<file path="src/rtl/cam_gen_pkg.sv">
// Shared encodings for the camera pattern generator: pattern modes, FSM states
// and the RGB444 two-byte split used on CAM_px_data.
package cam_gen_pkg;

    typedef enum logic [1:0] {
        MODE_SOLID  = 2'd0,
        MODE_STRIPE = 2'd1,
        MODE_BAND   = 2'd2,
        MODE_CHECK  = 2'd3
    } mode_t;

    typedef enum logic [2:0] {
        IDLE,
        VSYNC,
        VBLANK,
        ACTIVE,
        HBLANK
    } state_t;

    // First byte carries R in the low nibble, second byte carries {G,B}.
    function automatic logic [7:0] rgb444_byte(input logic [11:0] color, input logic second);
        return second ? color[7:0] : {4'h0, color[11:8]};
    endfunction

endpackage

</file>
<file path="src/rtl/cam_pattern_color.sv">
// Pixel colour selection from stripe/band sub-counters with parity flops; colour is
// combinational from registered state, counters move only on the top-level strobes.
module cam_pattern_color
    import cam_gen_pkg::*;
#(
    parameter int STRIPE_W = 2,
    parameter int BAND_H   = 30
) (
    input  logic        clk,
    input  logic        rst,
    input  logic        i_x_adv,
    input  logic        i_x_clr,
    input  logic        i_y_adv,
    input  logic        i_y_clr,
    input  mode_t       i_mode,
    input  logic [11:0] i_color_a,
    input  logic [11:0] i_color_b,
    output logic [11:0] o_color
);

    localparam int SW = $clog2(STRIPE_W) + 1;
    localparam int BW = $clog2(BAND_H) + 1;

    logic [SW-1:0] r_xs;
    logic          r_xpar;
    logic [BW-1:0] r_ys;
    logic          r_ypar;
    logic          w_sel_b;

    // Parity of x/STRIPE_W and y/BAND_H tracked incrementally instead of dividing.
    always_ff @(posedge clk or negedge rst) begin
        if (!rst) begin
            r_xs   <= '0;
            r_xpar <= 1'b0;
            r_ys   <= '0;
            r_ypar <= 1'b0;
        end else begin
            if (i_x_clr) begin
                r_xs   <= '0;
                r_xpar <= 1'b0;
            end else if (i_x_adv) begin
                if (r_xs == SW'(STRIPE_W - 1)) begin
                    r_xs   <= '0;
                    r_xpar <= ~r_xpar;
                end else begin
                    r_xs <= r_xs + 1'b1;
                end
            end
            if (i_y_clr) begin
                r_ys   <= '0;
                r_ypar <= 1'b0;
            end else if (i_y_adv) begin
                if (r_ys == BW'(BAND_H - 1)) begin
                    r_ys   <= '0;
                    r_ypar <= ~r_ypar;
                end else begin
                    r_ys <= r_ys + 1'b1;
                end
            end
        end
    end

    always_comb begin
        w_sel_b = 1'b0;
        case (i_mode)
            MODE_SOLID:  w_sel_b = 1'b0;
            MODE_STRIPE: w_sel_b = r_xpar;
            MODE_BAND:   w_sel_b = r_ypar;
            MODE_CHECK:  w_sel_b = r_xpar ^ r_ypar;
            default:     w_sel_b = 1'b0;
        endcase
    end

    assign o_color = w_sel_b ? i_color_b : i_color_a;

endmodule

</file>
<file path="src/rtl/cam_pattern_gen.sv">
// OV7670-style RGB444 camera emulator; outputs change only on pclk fall ticks, en->vsync <= 2 clk.
// Free-running source with no backpressure: the capture side must keep up with pclk.
module cam_pattern_gen
    import cam_gen_pkg::*;
#(
    parameter int TAM_LINE       = 160,
    parameter int TAM_ROW        = 120,
    parameter int BLACK_TAM_LINE = 4,
    parameter int BLACK_TAM_ROW  = 4,
    parameter int VSYNC_ROWS     = 2,
    parameter int STRIPE_W       = 2,
    parameter int BAND_H         = 30
) (
    input  logic        clk,
    input  logic        rst,
    input  logic        en,
    input  logic [1:0]  mode,
    input  logic [11:0] color_a,
    input  logic [11:0] color_b,
    output logic        CAM_pclk,
    output logic        CAM_vsync,
    output logic        CAM_href,
    output logic [7:0]  CAM_px_data,
    output logic        frame_done,
    output logic [7:0]  frame_cnt
);

    localparam int LT      = 2 * TAM_LINE + BLACK_TAM_LINE;
    localparam int VS_T    = VSYNC_ROWS * LT;
    localparam int VB_T    = (BLACK_TAM_ROW - VSYNC_ROWS) * LT;
    localparam int VB_LAST = (VB_T > 0) ? VB_T - 1 : 0;
    localparam int CW      = $clog2(BLACK_TAM_ROW * LT) + 1;
    localparam int YW      = $clog2(TAM_ROW) + 1;

    logic          r_pclk;
    state_t        r_state, w_next;
    logic [CW-1:0] r_cnt, w_cnt_nxt;
    logic [YW-1:0] r_row, w_row_nxt;
    mode_t         r_mode;
    logic [11:0]   r_color_a, r_color_b;
    logic          r_frame_done;
    logic [7:0]    r_frame_cnt;
    logic          w_fall, w_load, w_frame_end;
    logic          w_x_adv, w_x_clr, w_y_adv, w_y_clr;
    logic [11:0]   w_color;

    assign w_fall = r_pclk;

    always_comb begin
        w_next      = r_state;
        w_cnt_nxt   = r_cnt + 1'b1;
        w_row_nxt   = r_row;
        w_load      = 1'b0;
        w_frame_end = 1'b0;
        w_x_adv     = 1'b0;
        w_x_clr     = 1'b0;
        w_y_adv     = 1'b0;
        w_y_clr     = 1'b0;
        case (r_state)
            IDLE: begin
                w_cnt_nxt = '0;
                if (en) begin
                    w_next  = VSYNC;
                    w_load  = 1'b1;
                    w_y_clr = 1'b1;
                end
            end
            VSYNC: begin
                if (r_cnt == CW'(VS_T - 1)) begin
                    w_cnt_nxt = '0;
                    w_row_nxt = '0;
                    w_next    = (VB_T == 0) ? ACTIVE : VBLANK;
                end
            end
            VBLANK: begin
                if (r_cnt == CW'(VB_LAST)) begin
                    w_cnt_nxt = '0;
                    w_row_nxt = '0;
                    w_next    = ACTIVE;
                end
            end
            ACTIVE: begin
                w_x_adv = r_cnt[0];
                if (r_cnt == CW'(2 * TAM_LINE - 1)) begin
                    w_cnt_nxt = '0;
                    w_x_clr   = 1'b1;
                    w_next    = HBLANK;
                end
            end
            HBLANK: begin
                if (r_cnt == CW'(BLACK_TAM_LINE - 1)) begin
                    w_cnt_nxt = '0;
                    if (r_row < YW'(TAM_ROW - 1)) begin
                        w_row_nxt = r_row + 1'b1;
                        w_y_adv   = 1'b1;
                        w_next    = ACTIVE;
                    end else begin
                        w_frame_end = 1'b1;
                        w_y_clr     = 1'b1;
                        w_load      = en;
                        w_next      = en ? VSYNC : IDLE;
                    end
                end
            end
            default: begin
                w_cnt_nxt = '0;
                w_next    = IDLE;
            end
        endcase
    end

    // Shadows only reload at frame start so a frame never mixes patterns.
    always_ff @(posedge clk or negedge rst) begin
        if (!rst) begin
            r_pclk       <= 1'b0;
            r_state      <= IDLE;
            r_cnt        <= '0;
            r_row        <= '0;
            r_mode       <= MODE_SOLID;
            r_color_a    <= '0;
            r_color_b    <= '0;
            r_frame_done <= 1'b0;
            r_frame_cnt  <= '0;
        end else begin
            r_pclk       <= ~r_pclk;
            r_frame_done <= w_fall & w_frame_end;
            if (w_fall) begin
                r_state <= w_next;
                r_cnt   <= w_cnt_nxt;
                r_row   <= w_row_nxt;
                if (w_load) begin
                    r_mode    <= mode_t'(mode);
                    r_color_a <= color_a;
                    r_color_b <= color_b;
                end
                if (w_frame_end) begin
                    r_frame_cnt <= r_frame_cnt + 8'd1;
                end
            end
        end
    end

    cam_pattern_color #(
        .STRIPE_W (STRIPE_W),
        .BAND_H   (BAND_H)
    ) u_color (
        .clk       (clk),
        .rst       (rst),
        .i_x_adv   (w_fall & w_x_adv),
        .i_x_clr   (w_fall & w_x_clr),
        .i_y_adv   (w_fall & w_y_adv),
        .i_y_clr   (w_fall & w_y_clr),
        .i_mode    (r_mode),
        .i_color_a (r_color_a),
        .i_color_b (r_color_b),
        .o_color   (w_color)
    );

    assign CAM_pclk    = r_pclk;
    assign CAM_vsync   = (r_state == VSYNC);
    assign CAM_href    = (r_state == ACTIVE);
    assign CAM_px_data = CAM_href ? rgb444_byte(w_color, r_cnt[0]) : 8'h00;
    assign frame_done  = r_frame_done;
    assign frame_cnt   = r_frame_cnt;

endmodule

</file>
<file path="config.mk">
export PLATFORM = ihp-sg13g2
export DESIGN_NAME = cam_pattern_gen
export DESIGN_NICKNAME = d
export VERILOG_FILES = /design/src/rtl/cam_gen_pkg.sv /design/src/rtl/cam_pattern_color.sv /design/src/rtl/cam_pattern_gen.sv
export SDC_FILE = /design/constraint.sdc
export NUM_CORES = 1
export LEC_CHECK = 0
export ABC_AREA = 1
export BUFFER_PORTS_ARGS = -buffer_cell sg13g2_buf_2
export CORE_ASPECT_RATIO = 1.25
export CORE_UTILIZATION = 62
export DETAILED_ROUTE_END_ITERATION = 16
export PLACE_DENSITY = 0.9
export SLEW_MARGIN = 20
export SYNTH_ARGS = -nofsm -noshare
export SYNTH_HDL_FRONTEND = slang
export SYNTH_SLANG_ARGS = --single-unit
</file>
<file path="constraint.sdc">
create_clock -name clk -period 3.7 [get_ports clk]
set_input_delay 0.185 -clock clk [delete_from_list [all_inputs] [get_ports clk]]
set_output_delay 0.185 -clock clk [all_outputs]
set_load 0.02 [all_outputs]
</file>
==> metrics.md, run 1 <==
| Metric | Value |
|---|---|
| Status | finished with violations |
| Failing checks | max-fanout violations |
| Placed Area | 0.00688 mm^2 |
| Setup TNS | 0 ns |
| Max-slew headroom | 0.869 |
| Starting density of the core | 0.650 |
| Max_cap viols | 0 |
| Clk_skew | 0.00161 ns |
| Critical path endpoint category | output pin |
| Hold path cells | 3 |
| Sequential area share after synthesis | 0.523 |
| Detail Route Antenna Nets | 0 |
| Skew-Pair Late Insertion Delay | 0.33 ns |
| Min-Delay Path Class | primary input to register |
| GRT Resource Usage Total | 0.0865 |
| Die Span Y | 149 um |
| Die Wd | 126 um |
| Setup violators final | 0 |
| Post-route minimum period | 1.89 ns |
| Mean number of vias per cell | 5.88 |
| Fin nets | 540 |
| Yosys reg bits | 69 |
| Mapped Area | 0.00646 mm^2 |
| Well Taps | 0 |
| Switching share of power | 0.263 |
| Worst Reg-to-Reg Cells | 12 |
| Top Ports | 49 |
| Part of the power in the clock network | 0.218 |
| Pwr/cell area | 337 mW/mm^2 |
| Initial DRC count | 254 |
| Most used cell, CP | inv_1 |
| Setup crit start kind | register |
| Int Pwr | 1.82 mW |
| WL final | 10.9 mm |
| GP Congestion | 0.562 |
| Seq pwr share | 0.552 |
| Synthesized area per cell | 15.0 um^2 |
| DRT Pass-1 Iters | 4 |
| Max-fanout violation count | 1 |
| Comb pwr share | 0.230 |
| Type of the worst setup path | register to output pin |
| H-tree depth | 4 |
| DR WL/cell | 20.9 um |
| Die area | 0.0188 mm^2 |
| CP max FO | 8 |
| Post-synth cell types | 27 |
| Worst-path clk slew | 0.03 ns |
| Dpl hpwl | 8.59 mm |
| Maximum clock frequency | 0.529 GHz |
| R2r setup slk | 1.82 ns |
| CTS Sinks | 69 |
| Root Driver | buf_4 |
| Inst Count DP | 492 |
| Setup bufs post-CTS | 0 |
| Grt ovf | 0 |
| Mapped Cells | 431 |
| DRC viols | 0 |
| Area Growth Syn to Fin | 13.4% |
| Post-route cell area | 0.00733 mm^2 |
| Required time worst endpoint | 3.51 ns |
| Hold endpoint | r_color_b[1]$_DFFE_PN0P_ |
| Critical Path Slowest Stage Cell | nor3_1 |
| Slew @ Worst Pin | 0.328 ns |
| Fin. max-slew vios | 0 |
| RSZ-0062 raised after global routing | false |
| Vias after detailed routing | 3,059 |
| Fraction of layout cells with a size suffix above 1 | 0.158 |
| First-pass GRT wire length | 18.1 mm |
| Fin crit share | 0.511 |
| Critical path's largest stage delay | 0.28 ns |
| Syn. warnings | 1 |
| Leak Pwr | 210 nW |
| Number of port buffers | 48 |
| Worst IR Drop VDD | 2.16 mV |
| Core Area | 0.00994 mm^2 |
| # diodes | 0 |
| Syn nets | 460 |
| Post-CTS Resized | 0 |
| Hold Startpoint | color_b[1] |
| Hold-fix buffers, CTS | 0 |
| Origin of the critical flop-to-flop path | CAM_pclk$_DFF_PN0_ |
| Cell Count, Final, Fillers Out | 520 |
| Clk buf depth | 2 |
| Antenna violations before repair | 0 |
| Synth Flop Type | dfrbpq_1 |
| Vias in the first global route | 3,034 |
| Critical R2R Capture | r_color_a[11]$_DFFE_PN0P_ |
| Rows | 29 |
| Cts bufs inserted | 17 |
| Largest net degree at the start of global routing | 17 |
| CTS tree | built |
| Psw | 0.649 mW |
| CP Data Arrival Time | 1.71 ns |
| Cell Chain, Critical Path | inv_1 > nor3_1 > inv_1 > nor2_1 > o21ai_1 > a21oi_1 > buf_2 |
| Final-report hold violation count | 0 |
[worst max-delay path by stage]
stage / endpoint / start
floorplan: CAM_px_data[4] / r_state[1]$_DFFE_PN0P_
global placement: r_color_b[10]$_DFFE_PN0P_ / CAM_pclk$_DFF_PN0_
CTS: CAM_px_data[5] / r_state[0]$_DFFE_PN0P_
detailed placement: r_color_a[11]$_DFFE_PN0P_ / CAM_pclk$_DFF_PN0_
global route: CAM_px_data[5] / r_state[0]$_DFFE_PN0P_
finish: CAM_px_data[7] / r_state[0]$_DFFE_PN0P_
[critical path, delay by kind of cell (launching register included)]
kind	cells	cell delay (ns)
DFF	1	0.21
and+or+nand+nor	2	0.52
buffers and inverters	3	0.46
AOI/OAI and AO/OA	2	0.18
[sequential cells by signal, indices dropped and copies added, names as in the netlist, 2 cells and up]
signal and cells:
r_mode 2, r_row 8, r_color_a 12, r_cnt 12, r_color_b 12, u_color.r_xs 2
r_state 3, u_color.r_ys 6, frame_cnt 8
[cells by family (layout without fill, tap and decap cells)]
kind of cell	count (synthesis)	in the layout	share of synthesized area
compound gates	83	83	0.120
xor+xnor	13	13	0.0292
flops	69	69	0.523
buf+inv	74	163	0.0825
simple gates	192	192	0.246
[power groups by stage]
stage / Combinational, mW / Sequential [mW] / Clock, mW
final: 0.568 / 1.36 / 0.539
after detailed placement: 0.560 / 1.37 / 0
after CTS: 0.565 / 1.36 / 0.548
after floorplan: 0.440 / 1.35 / 0
after global routing: 0.642 / 1.38 / 0.582
after global placement: 0.537 / 1.36 / 0
[stage by stage]
step,util,hold slack [ns],setup slack [ns],total power [mW]
finish,0.737,0.0227,1.81,2.47
global route,0.737,0.0000356,1.55,2.60
CTS,0.737,0.00873,1.82,2.48
detailed placement,0.692,0.279,1.85,1.93
global placement,0.692,0.267,1.98,1.90
floorplan,-,0.258,2.31,1.79
[final cells by class]
class / instances / area [um^2]
flip-flops and latches: 69 / 3380
fillers: 435 / 2610
multi-input cells: 288 / 2550
repair buffers: 70 / 595
clock buffers: 17 / 392
inverters: 65 / 354
clock inverters: 11 / 59.9
[placed cells by master, fill, tap and decap left out, drive strengths merged, types with 11 or more instances in the layout]
master	n
buf	87
inv	76
nand2	75
dfrbpq	69
nor2	49
o21ai	44
a21oi	35
nand3	22
nor3	21
xnor2	11
nor2b	11
[routing by layer]
layer	wire length [um]	vias up	GRT usage
Metal1	-	1605	-
Metal2	5790	1356	0.229
Metal3	4600	96	0.127
Metal4	482	2	0.00305
Metal5	13	-	0
[Yosys cell counts, types with 2 or more instances]
cell | count | area [um^2]
nand2_1 | 71 | 515
dfrbpq_1 | 69 | 3380
inv_1 | 65 | 354
o21ai_1 | 44 | 399
nor2_1 | 41 | 298
a21oi_1 | 34 | 308
nand3_1 | 22 | 200
nor3_1 | 20 | 181
xnor2_1 | 11 | 160
nand2b_1 | 8 | 72.6
nor2_2 | 8 | 87.1
nor2b_1 | 8 | 72.6
buf_8 | 7 | 165
nand2_2 | 4 | 43.5
nor2b_2 | 3 | 38.1
a21o_1 | 2 | 25.4
buf_1 | 2 | 14.5
nor4_1 | 2 | 21.8
xor2_1 | 2 | 29.0
No activity file was read; power rests on OpenSTA's default activity.
==> run 2: changes to the inputs <==
--- a/config.mk
+++ b/config.mk
@@ -5,12 +5,12 @@
 export SDC_FILE = /design/constraint.sdc
 export NUM_CORES = 1
 export LEC_CHECK = 0
-export ABC_AREA = 1
+export ABC_AREA = 0
 export BUFFER_PORTS_ARGS = -buffer_cell sg13g2_buf_2
 export CORE_ASPECT_RATIO = 1.25
-export CORE_UTILIZATION = 62
+export CORE_UTILIZATION = 57
 export DETAILED_ROUTE_END_ITERATION = 16
-export PLACE_DENSITY = 0.9
+export PLACE_DENSITY = 0.84
 export SLEW_MARGIN = 20
 export SYNTH_ARGS = -nofsm -noshare
 export SYNTH_HDL_FRONTEND = slang
==> constraint.sdc (replaced) <==
create_clock -name clk -period 2 [get_ports clk]
set_input_delay 0.1 -clock clk [delete_from_list [all_inputs] [get_ports clk]]
set_output_delay 0.1 -clock clk [all_outputs]
set_load 0.02 [all_outputs]
==> metrics.md, run 2 <==
| Metric | Value |
|---|---|
| Placed Area | 0.00669 mm^2 (-2.7%) |
| Critical path's largest stage delay | 0.31 ns (+0.03 ns) |
| Fin crit share | 0.850 |
| Xor and xnor area share after synthesis | 0.0435 (+0.0143) |
| Critical R2R Capture | r_color_a[6]$_DFFE_PN0P_ |
| Hold slack | 0.0975 ns (+0.0748 ns) |
| Mux cell area share after synthesis | 0.119 (+0.119) |
| Largest net degree at the start of global routing | 17 (unchanged) |
| Clk_skew | 0.00669 ns (+0.00508 ns) |
| CTS tree | built |
| Vias after detailed routing | 2,797 (-8.6%) |
| Detail Route Antenna Nets | 0 (unchanged) |
| Clk buf depth | 2 (unchanged) |
| Die area | 0.0198 mm^2 (+4.9%) |
| Min-Delay Path Class | primary input to register |
| Main combinational cell family by area after synthesis | simple AND/OR/NAND/NOR gates |
| First-pass GRT wire length | 18.3 mm (+0.84%) |
| GP Congestion | 0.496 (-12%) |
| Post-synth cell types | 32 (+19%) |
| Largest regs | r_cnt: 12 flops, r_color_a: 12 flops, r_color_b: 12 flops |
| Type of the worst setup path | register to register |
| Final-report hold violation count | 0 (unchanged) |
| Mean number of vias per cell | 6.39 (+8.6%) |
| Critical Path Slowest Stage Cell | and4_1 |
| DRT Pass-1 Iters | 4 (unchanged) |
| Status | finished with violations |
| Die Span Y | 153 um (+2.5%) |
| Filler cell count | 424 (-2.5%) |
| Int Pwr | 2.49 mW (+37%) |
| Final Util | 0.714 (-0.0227) |
| Fin nets | 458 (-15%) |
| Dpl hpwl | 7.77 mm (-9.6%) |
| Count leader, synth | dfrbpq_1 |
| Place WS | 0.401 ns (-1.45 ns) |
| Part of the power in the clock network | 0.347 (+0.129) |
| Sequential area share after synthesis | 0.533 (+0.0103) |
| Synthesized area per cell | 19.4 um^2 (+30%) |
| Seq pwr share | 0.628 (+0.076) |
| DRC viols | 0 (unchanged) |
| Pwr/cell area | 383 mW/mm^2 (+14%) |
| Setup bufs post-CTS | 0 (unchanged) |
| Post-synth top area cell | dfrbpq_1 |
| Synth Flop Type | dfrbpq_1 |
| Max-slew headroom | 0.798 (-0.0714) |
| Worst IR Drop VDD | 2.92 mV (+35%) |
| Antenna violations before repair | 0 (unchanged) |
| Hold Startpoint | en |
| Cts bufs inserted | 17 (unchanged) |
| Setup TNS | 0 ns (unchanged) |
| Slew @ Worst Pin | 0.507 ns (+0.179 ns) |
| Top Ports | 49 (unchanged) |
| Setup crit start kind | register |
| # diodes | 0 (unchanged) |
| Post-route cell area | 0.00758 mm^2 (+3.4%) |
| Post-route minimum period | 1.70 ns |
| Psw | 0.417 mW (-36%) |
| Leak Pwr | 252 nW (+20%) |
| Vias in the first global route | 2,812 (-7.3%) |
| RSZ-0062 raised after global routing | false |
| Syn. warnings | 1 (unchanged) |
| Number of port buffers | 48 (unchanged) |
| Setup violators final | 0 (unchanged) |
| Starting density of the core | 0.597 (-0.0528) |
| Worst setup margin | 0.301 ns (-1.51 ns) |
| Area Growth Syn to Fin | 19.6% |
| Origin of the critical flop-to-flop path | r_cnt[1]$_DFFE_PN0P_ |
| CTS Sinks | 69 (unchanged) |
| Yosys reg bits | 69 (unchanged) |
| Cell Chain, Critical Path | nand3_1 > nor4_2 > and4_1 > o21ai_1 > buf_1 > mux2_1 |
| Root Driver | buf_4 |
| Most common cell after layout, fill and taps aside | dfrbpq_1 |
| Fraction of layout cells with a size suffix above 1 | 0.160 (+0.00213) |
| Worst-path clk slew | 0.04 ns (about the same) |
| Rows | 30 (+3.4%) |
| Initial DRC count | 263 (+3.5%) |
| DR WL/cell | 25.2 um (+20%) |
| CP max FO | 8 (unchanged) |
| Critical path endpoint category | register |
| GRT Resource Usage Total | 0.0828 (-0.00373) |
| Grt ovf | 0 (unchanged) |
| Max_cap viols | 0 (unchanged) |
| Worst path bufs/invs | 1 (-2) |
| Cell Count, Final, Fillers Out | 438 (-16%) |
| CP top delay family | simple AND/OR/NAND/NOR gates |
| Synth top area share | 0.533 (+0.0103) |
| Maximum clock frequency | 0.589 GHz |
| Most frequent cells in the layout | dfrbpq_1 (69), buf_2 (48), mux2_1 (33) |
| Core Area | 0.0106 mm^2 (+6.7%) |
| Required time worst endpoint | 2.20 ns (-1.31 ns) |
| Fin. max-slew vios | 0 (unchanged) |
| Failing checks | max-fanout violations |
| Mapped Area | 0.00634 mm^2 (-1.9%) |
| Synth area leaders | dfrbpq_1 (53%), mux2_1 (9.4%), o21ai_1 (4.6%) |
| Simple-gate share of the synthesized area | 0.183 (-0.0627) |
| Hold path cells | 4 (+1) |
| Mapped Cells | 326 (-24%) |
| H-tree depth | 4 (unchanged) |
| Crit. path cell count | 6 (-1) |
| Skew-Pair Late Insertion Delay | 0.34 ns (about the same) |
| Max-fanout violation count | 1 (unchanged) |
| WL final | 11.0 mm (+1.5%) |
| Well Taps | 0 (unchanged) |
| Comb pwr share | 0.025 (-0.205) |
| Hold endpoint | u_color.r_ys[5]$_DFFE_PN0P_ |
| Inst Count DP | 383 (-22%) |
| R2r setup slk | 0.30 ns (-1.52 ns) |
| Syn nets | 355 (-23%) |
| Most frequent cells after synthesis | dfrbpq_1 (69), mux2_1 (33), o21ai_1 (32) |
| Worst Reg-to-Reg Cells | 6 (-6) |
| Die Wd | 129 um (+2.4%) |
| Compound-Gate Fraction of Synth Area | 0.0767 (-0.0429) |
| CP Data Arrival Time | 1.90 ns (+0.19 ns) |
| Switching share of power | 0.144 (-0.119) |
| Total power | 2.91 mW (+18%) |
run 2: worst register-to-register path, delay by kind of cell (launching register included):
| family | cells | stage delay, ns |
|---|---|---|
| and+or+nand+nor | 3 | 0.71 |
| buffers and inverters | 1 | 0.22 |
| muxes | 1 | 0.22 |
| DFF | 1 | 0.21 |
| AOI/OAI and AO/OA | 1 | 0.20 |
run 2: layer usage:
metal | part of all wire | wire [um] | vias to the layer above | GRT usage
Metal5 | 0 | 0 | - | 0
Metal4 | 0.053 | 585 | 0 | 0.00274
Metal3 | 0.37 | 4100 | 90 | 0.111
Metal2 | 0.58 | 6360 | 1285 | 0.229
Metal1 | - | - | 1422 | -
run 2: what timing repair did:
| action | in CTS | in global routing |
|---|---|---|
| resized for setup | 0 | 0 |
| hold buffers | 27 | 0 |
| hold endpoints to repair | 28 | 0 |
run 2: power by group through the flow:
stage | Combinational, mW | Sequential, mW | Clock [mW]
after floorplan | 0.0000401 | 1.84 | 0
after global placement | 0.0396 | 1.84 | 0
after detailed placement | 0.0406 | 1.84 | 0
after CTS | 0.0728 | 1.82 | 1.01
after global routing | 0.0796 | 1.82 | 1.09
final | 0.0738 | 1.82 | 1.01
run 2: kinds of logic (layout without fill, tap and decap cells):
| family | Yosys count | after routing |
|---|---|---|
| xor+xnor | 19 | 19 |
| buf+inv | 21 | 133 |
| compound gates | 51 | 51 |
| mux | 37 | 37 |
| flops | 69 | 69 |
| simple gates | 129 | 129 |
run 2: worst max path at each step:
| stage | from | to |
|---|---|---|
| floorplan | CAM_pclk$_DFF_PN0_ | r_color_b[6]$_DFFE_PN0P_ |
| global placement | r_state[1]$_DFFE_PN0P_ | r_color_b[4]$_DFFE_PN0P_ |
| detailed placement | r_cnt[1]$_DFFE_PN0P_ | r_color_b[6]$_DFFE_PN0P_ |
| CTS | r_state[0]$_DFFE_PN0P_ | CAM_px_data[6] |
| global route | r_state[0]$_DFFE_PN0P_ | CAM_px_data[6] |
| finish | r_cnt[1]$_DFFE_PN0P_ | r_color_a[6]$_DFFE_PN0P_ |
run 2: cell type report:
class / count / area [um^2] / share of cell area
Sequential cell: 69 / 3380 / 0.446
Timing Repair Buffer: 96 / 1030 / 0.136
Multi-Input combinational cell: 236 / 2670 / 0.352
Clock buffer: 17 / 392 / 0.0517
Clock inverter: 11 / 59.9 / 0.00790
Inverter: 9 / 49.0 / 0.00646
==> run 3: changes to the inputs <==
--- a/config.mk
+++ b/config.mk
@@ -8,9 +8,9 @@
 export ABC_AREA = 0
 export BUFFER_PORTS_ARGS = -buffer_cell sg13g2_buf_2
 export CORE_ASPECT_RATIO = 1.25
-export CORE_UTILIZATION = 57
+export CORE_UTILIZATION = 52
 export DETAILED_ROUTE_END_ITERATION = 16
-export PLACE_DENSITY = 0.84
+export PLACE_DENSITY = 0.81
 export SLEW_MARGIN = 20
 export SYNTH_ARGS = -nofsm -noshare
 export SYNTH_HDL_FRONTEND = slang
==> constraint.sdc (replaced) <==
create_clock -name clk -period 1.5 [get_ports clk]
set_input_delay 0.075 -clock clk [delete_from_list [all_inputs] [get_ports clk]]
set_output_delay 0.075 -clock clk [all_outputs]
set_load 0.02 [all_outputs]
==> metrics.md, run 3 (synthesis results as in run 2) <==
| Metric | Value |
|---|---|
| Most frequent cells in the layout | dfrbpq_1 (67), buf_2 (51), buf_1 (41) |
| Worst setup margin | 0.0868 ns (-0.214 ns) |
| Final-report hold violation count | 0 (unchanged) |
| Dpl hpwl | 8.19 mm (+5.4%) |
| Hold endpoint | r_state[0]$_DFFE_PN0P_ |
| CTS tree | built |
| Rows | 32 (+6.7%) |
| Starting density of the core | 0.532 (-0.0646) |
| Status | finished with violations |
| Mean number of vias per cell | 6.23 (-2.4%) |
| CP Data Arrival Time | 1.62 ns (-0.28 ns) |
| Area Growth Syn to Fin | 23.3% |
| Pwr/cell area | 499 mW/mm^2 (+30%) |
| Fin nets | 483 (+5.5%) |
| First-pass GRT wire length | 20.0 mm (+9.4%) |
| Fin. max-slew vios | 0 (unchanged) |
| Leak Pwr | 317 nW (+26%) |
| Placed Area | 0.00683 mm^2 (+2.2%) |
| Cts bufs inserted | 17 (unchanged) |
| Grt ovf | 0 (unchanged) |
| Maximum clock frequency | 0.708 GHz (+20%) |
| Root Driver | buf_4 |
| Detail Route Antenna Nets | 0 (unchanged) |
| Vias in the first global route | 2,936 (+4.4%) |
| Number of port buffers | 48 (unchanged) |
| Slew @ Worst Pin | 0.286 ns (-0.221 ns) |
| Die area | 0.0212 mm^2 (+7.2%) |
| CP max FO | 8 (unchanged) |
| Post-route cell area | 0.00781 mm^2 (+3.0%) |
| Well Taps | 0 (unchanged) |
| Worst Reg-to-Reg Cells | 7 (+1) |
| Fin crit share | 0.942 (+0.0926) |
| Setup TNS | 0 ns (unchanged) |
| Die Wd | 134 um (+3.4%) |
| Hold path cells | 4 (unchanged) |
| Max_cap viols | 0 (unchanged) |
| Clk buf depth | 2 (unchanged) |
| Largest net degree at the start of global routing | 17 (unchanged) |
| Metal4 wire length | 858 um (+47%) |
| Clk_skew | 0.00868 ns (+0.00199 ns) |
| Critical R2R Capture | r_color_b[9]$_DFFE_PN0P_ |
| Metal3 wire len | 4.27 mm (+4.1%) |
| Critical path endpoint category | register |
| Max-fanout violation count | 1 (unchanged) |
| H-tree depth | 4 (unchanged) |
| DRT Pass-1 Iters | 4 (unchanged) |
| Worst-path clk slew | 0.03 ns (about the same) |
| Hold slack | 0.121 ns (+0.0236 ns) |
| Required time worst endpoint | 1.70 ns (-0.50 ns) |
| Skew-Pair Late Insertion Delay | 0.33 ns (about the same) |
| Setup crit start kind | register |
| Worst IR Drop VDD | 5.16 mV (+77%) |
| DR WL/cell | 27.2 um (+7.7%) |
| DRC viols | 0 (unchanged) |
| R2r setup slk | 0.09 ns (-0.21 ns) |
| Antenna violations before repair | 0 (unchanged) |
| Setup violators final | 0 (unchanged) |
| Hold Startpoint | en |
| Min-Delay Path Class | primary input to register |
| Most common cell after layout, fill and taps aside | dfrbpq_1 |
| Die Span Y | 158 um (+3.6%) |
| Largest regs | r_cnt: 12 flops, r_color_a: 12 flops, r_color_b: 12 flops |
| Core Area | 0.0119 mm^2 (+12%) |
| # diodes | 0 (unchanged) |
| Fraction of layout cells with a size suffix above 1 | 0.179 (+0.0194) |
| Post-route minimum period | 1.41 ns (-0.286 ns) |
| CTS Sinks | 69 (unchanged) |
| GP Congestion | 0.510 (+2.7%) |
| Final Util | 0.656 (-0.0580) |
| Vias after detailed routing | 2,885 (+3.1%) |
| Top Ports | 49 (unchanged) |
| Type of the worst setup path | register to register |
| Max layer used | Metal5 |
| WL final | 12.6 mm (+14%) |
| Place WS | 0.0627 ns (-0.338 ns) |
| Initial DRC count | 232 (-12%) |
| Origin of the critical flop-to-flop path | r_cnt[5]$_DFFE_PN0P_ |
| Max-slew headroom | 0.886 (+0.0882) |
| Failing checks | max-fanout violations |
| GRT Resource Usage Total | 0.0838 (+0.000954) |
| Filler cell count | 532 (+25%) |
| WL Metal2 | 7.43 mm (+17%) |
==> run 3: changes by cell type in the layout (fill, tap and decap cells not counted), moves of 2 or more <==
cell / delta
buf_4: +2
buf_2: +3
buf_1: +20
dfrbpq_1: -2
dfrbpq_2: +2
==> run 3: worst max path at each step <==
stage                                     startpoint                          end  slack (ns)
final                           r_cnt[5]$_DFFE_PN0P_     r_color_b[9]$_DFFE_PN0P_        0.09
after global routing            r_row[1]$_DFFE_PN0P_  u_color.r_ys[2]$_DFFE_PN0P_       -0.01
after CTS                 u_color.r_ypar$_DFFE_PN0P_               CAM_px_data[2]        0.02
after detailed placement        r_cnt[5]$_DFFE_PN0P_    r_color_b[10]$_DFFE_PN0P_        0.06
after global placement          r_cnt[5]$_DFFE_PN0P_    r_color_a[11]$_DFFE_PN0P_        0.13
after floorplan                   CAM_pclk$_DFF_PN0_        r_mode[0]$_DFFE_PN0P_        0.06
==> run 3: what timing repair did <==
item	4_1_cts	5_1_grt
hold buffers	27	0
setup buffers	0	7
gates resized for setup	0	9
endpoints found under the hold margin	28	0
endpoints found under the setup margin	0	32
==> run 3: metal layers <==
layer	up-vias	GRT usage
Metal1	1476	-
Metal2	1305	0.240
Metal3	102	0.104
Metal4	2	0.00577
Metal5	-	0
==> run 3: worst max-delay path: stages (launching register included) <==
cell and delay, ns:
dfrbpq_1 0.23, nor4_2 0.18, and2_2 0.16, and4_1 0.21, o21ai_1 0.09, buf_4 0.11
buf_2 0.14, mux2_1 0.17
==> run 3: report_power, final <==
group | switching [mW] | internal [mW]
combinational | 0.0422 | 0.0619
sequential | 0 | 2.43
clock | 0.534 | 0.824
total | 0.576 | 3.32
==> run 3: area by class of cell <==
type	count	area, um^2	area share
clock buffer	17	392	0.0502
clock inverter	11	59.9	0.00766
inverter	9	50.8	0.00650
multi-input combinational	236	2700	0.345
sequential	69	3380	0.433
timing repair buffer	121	1230	0.157
==> run 3: stage by stage <==
step / power [mW] / instances
floorplan: 2.46 / 326
global placement: 2.51 / 401
detailed placement: 2.51 / 401
CTS: 3.89 / 456
global route: 4.00 / 463
finish: 3.90 / 463
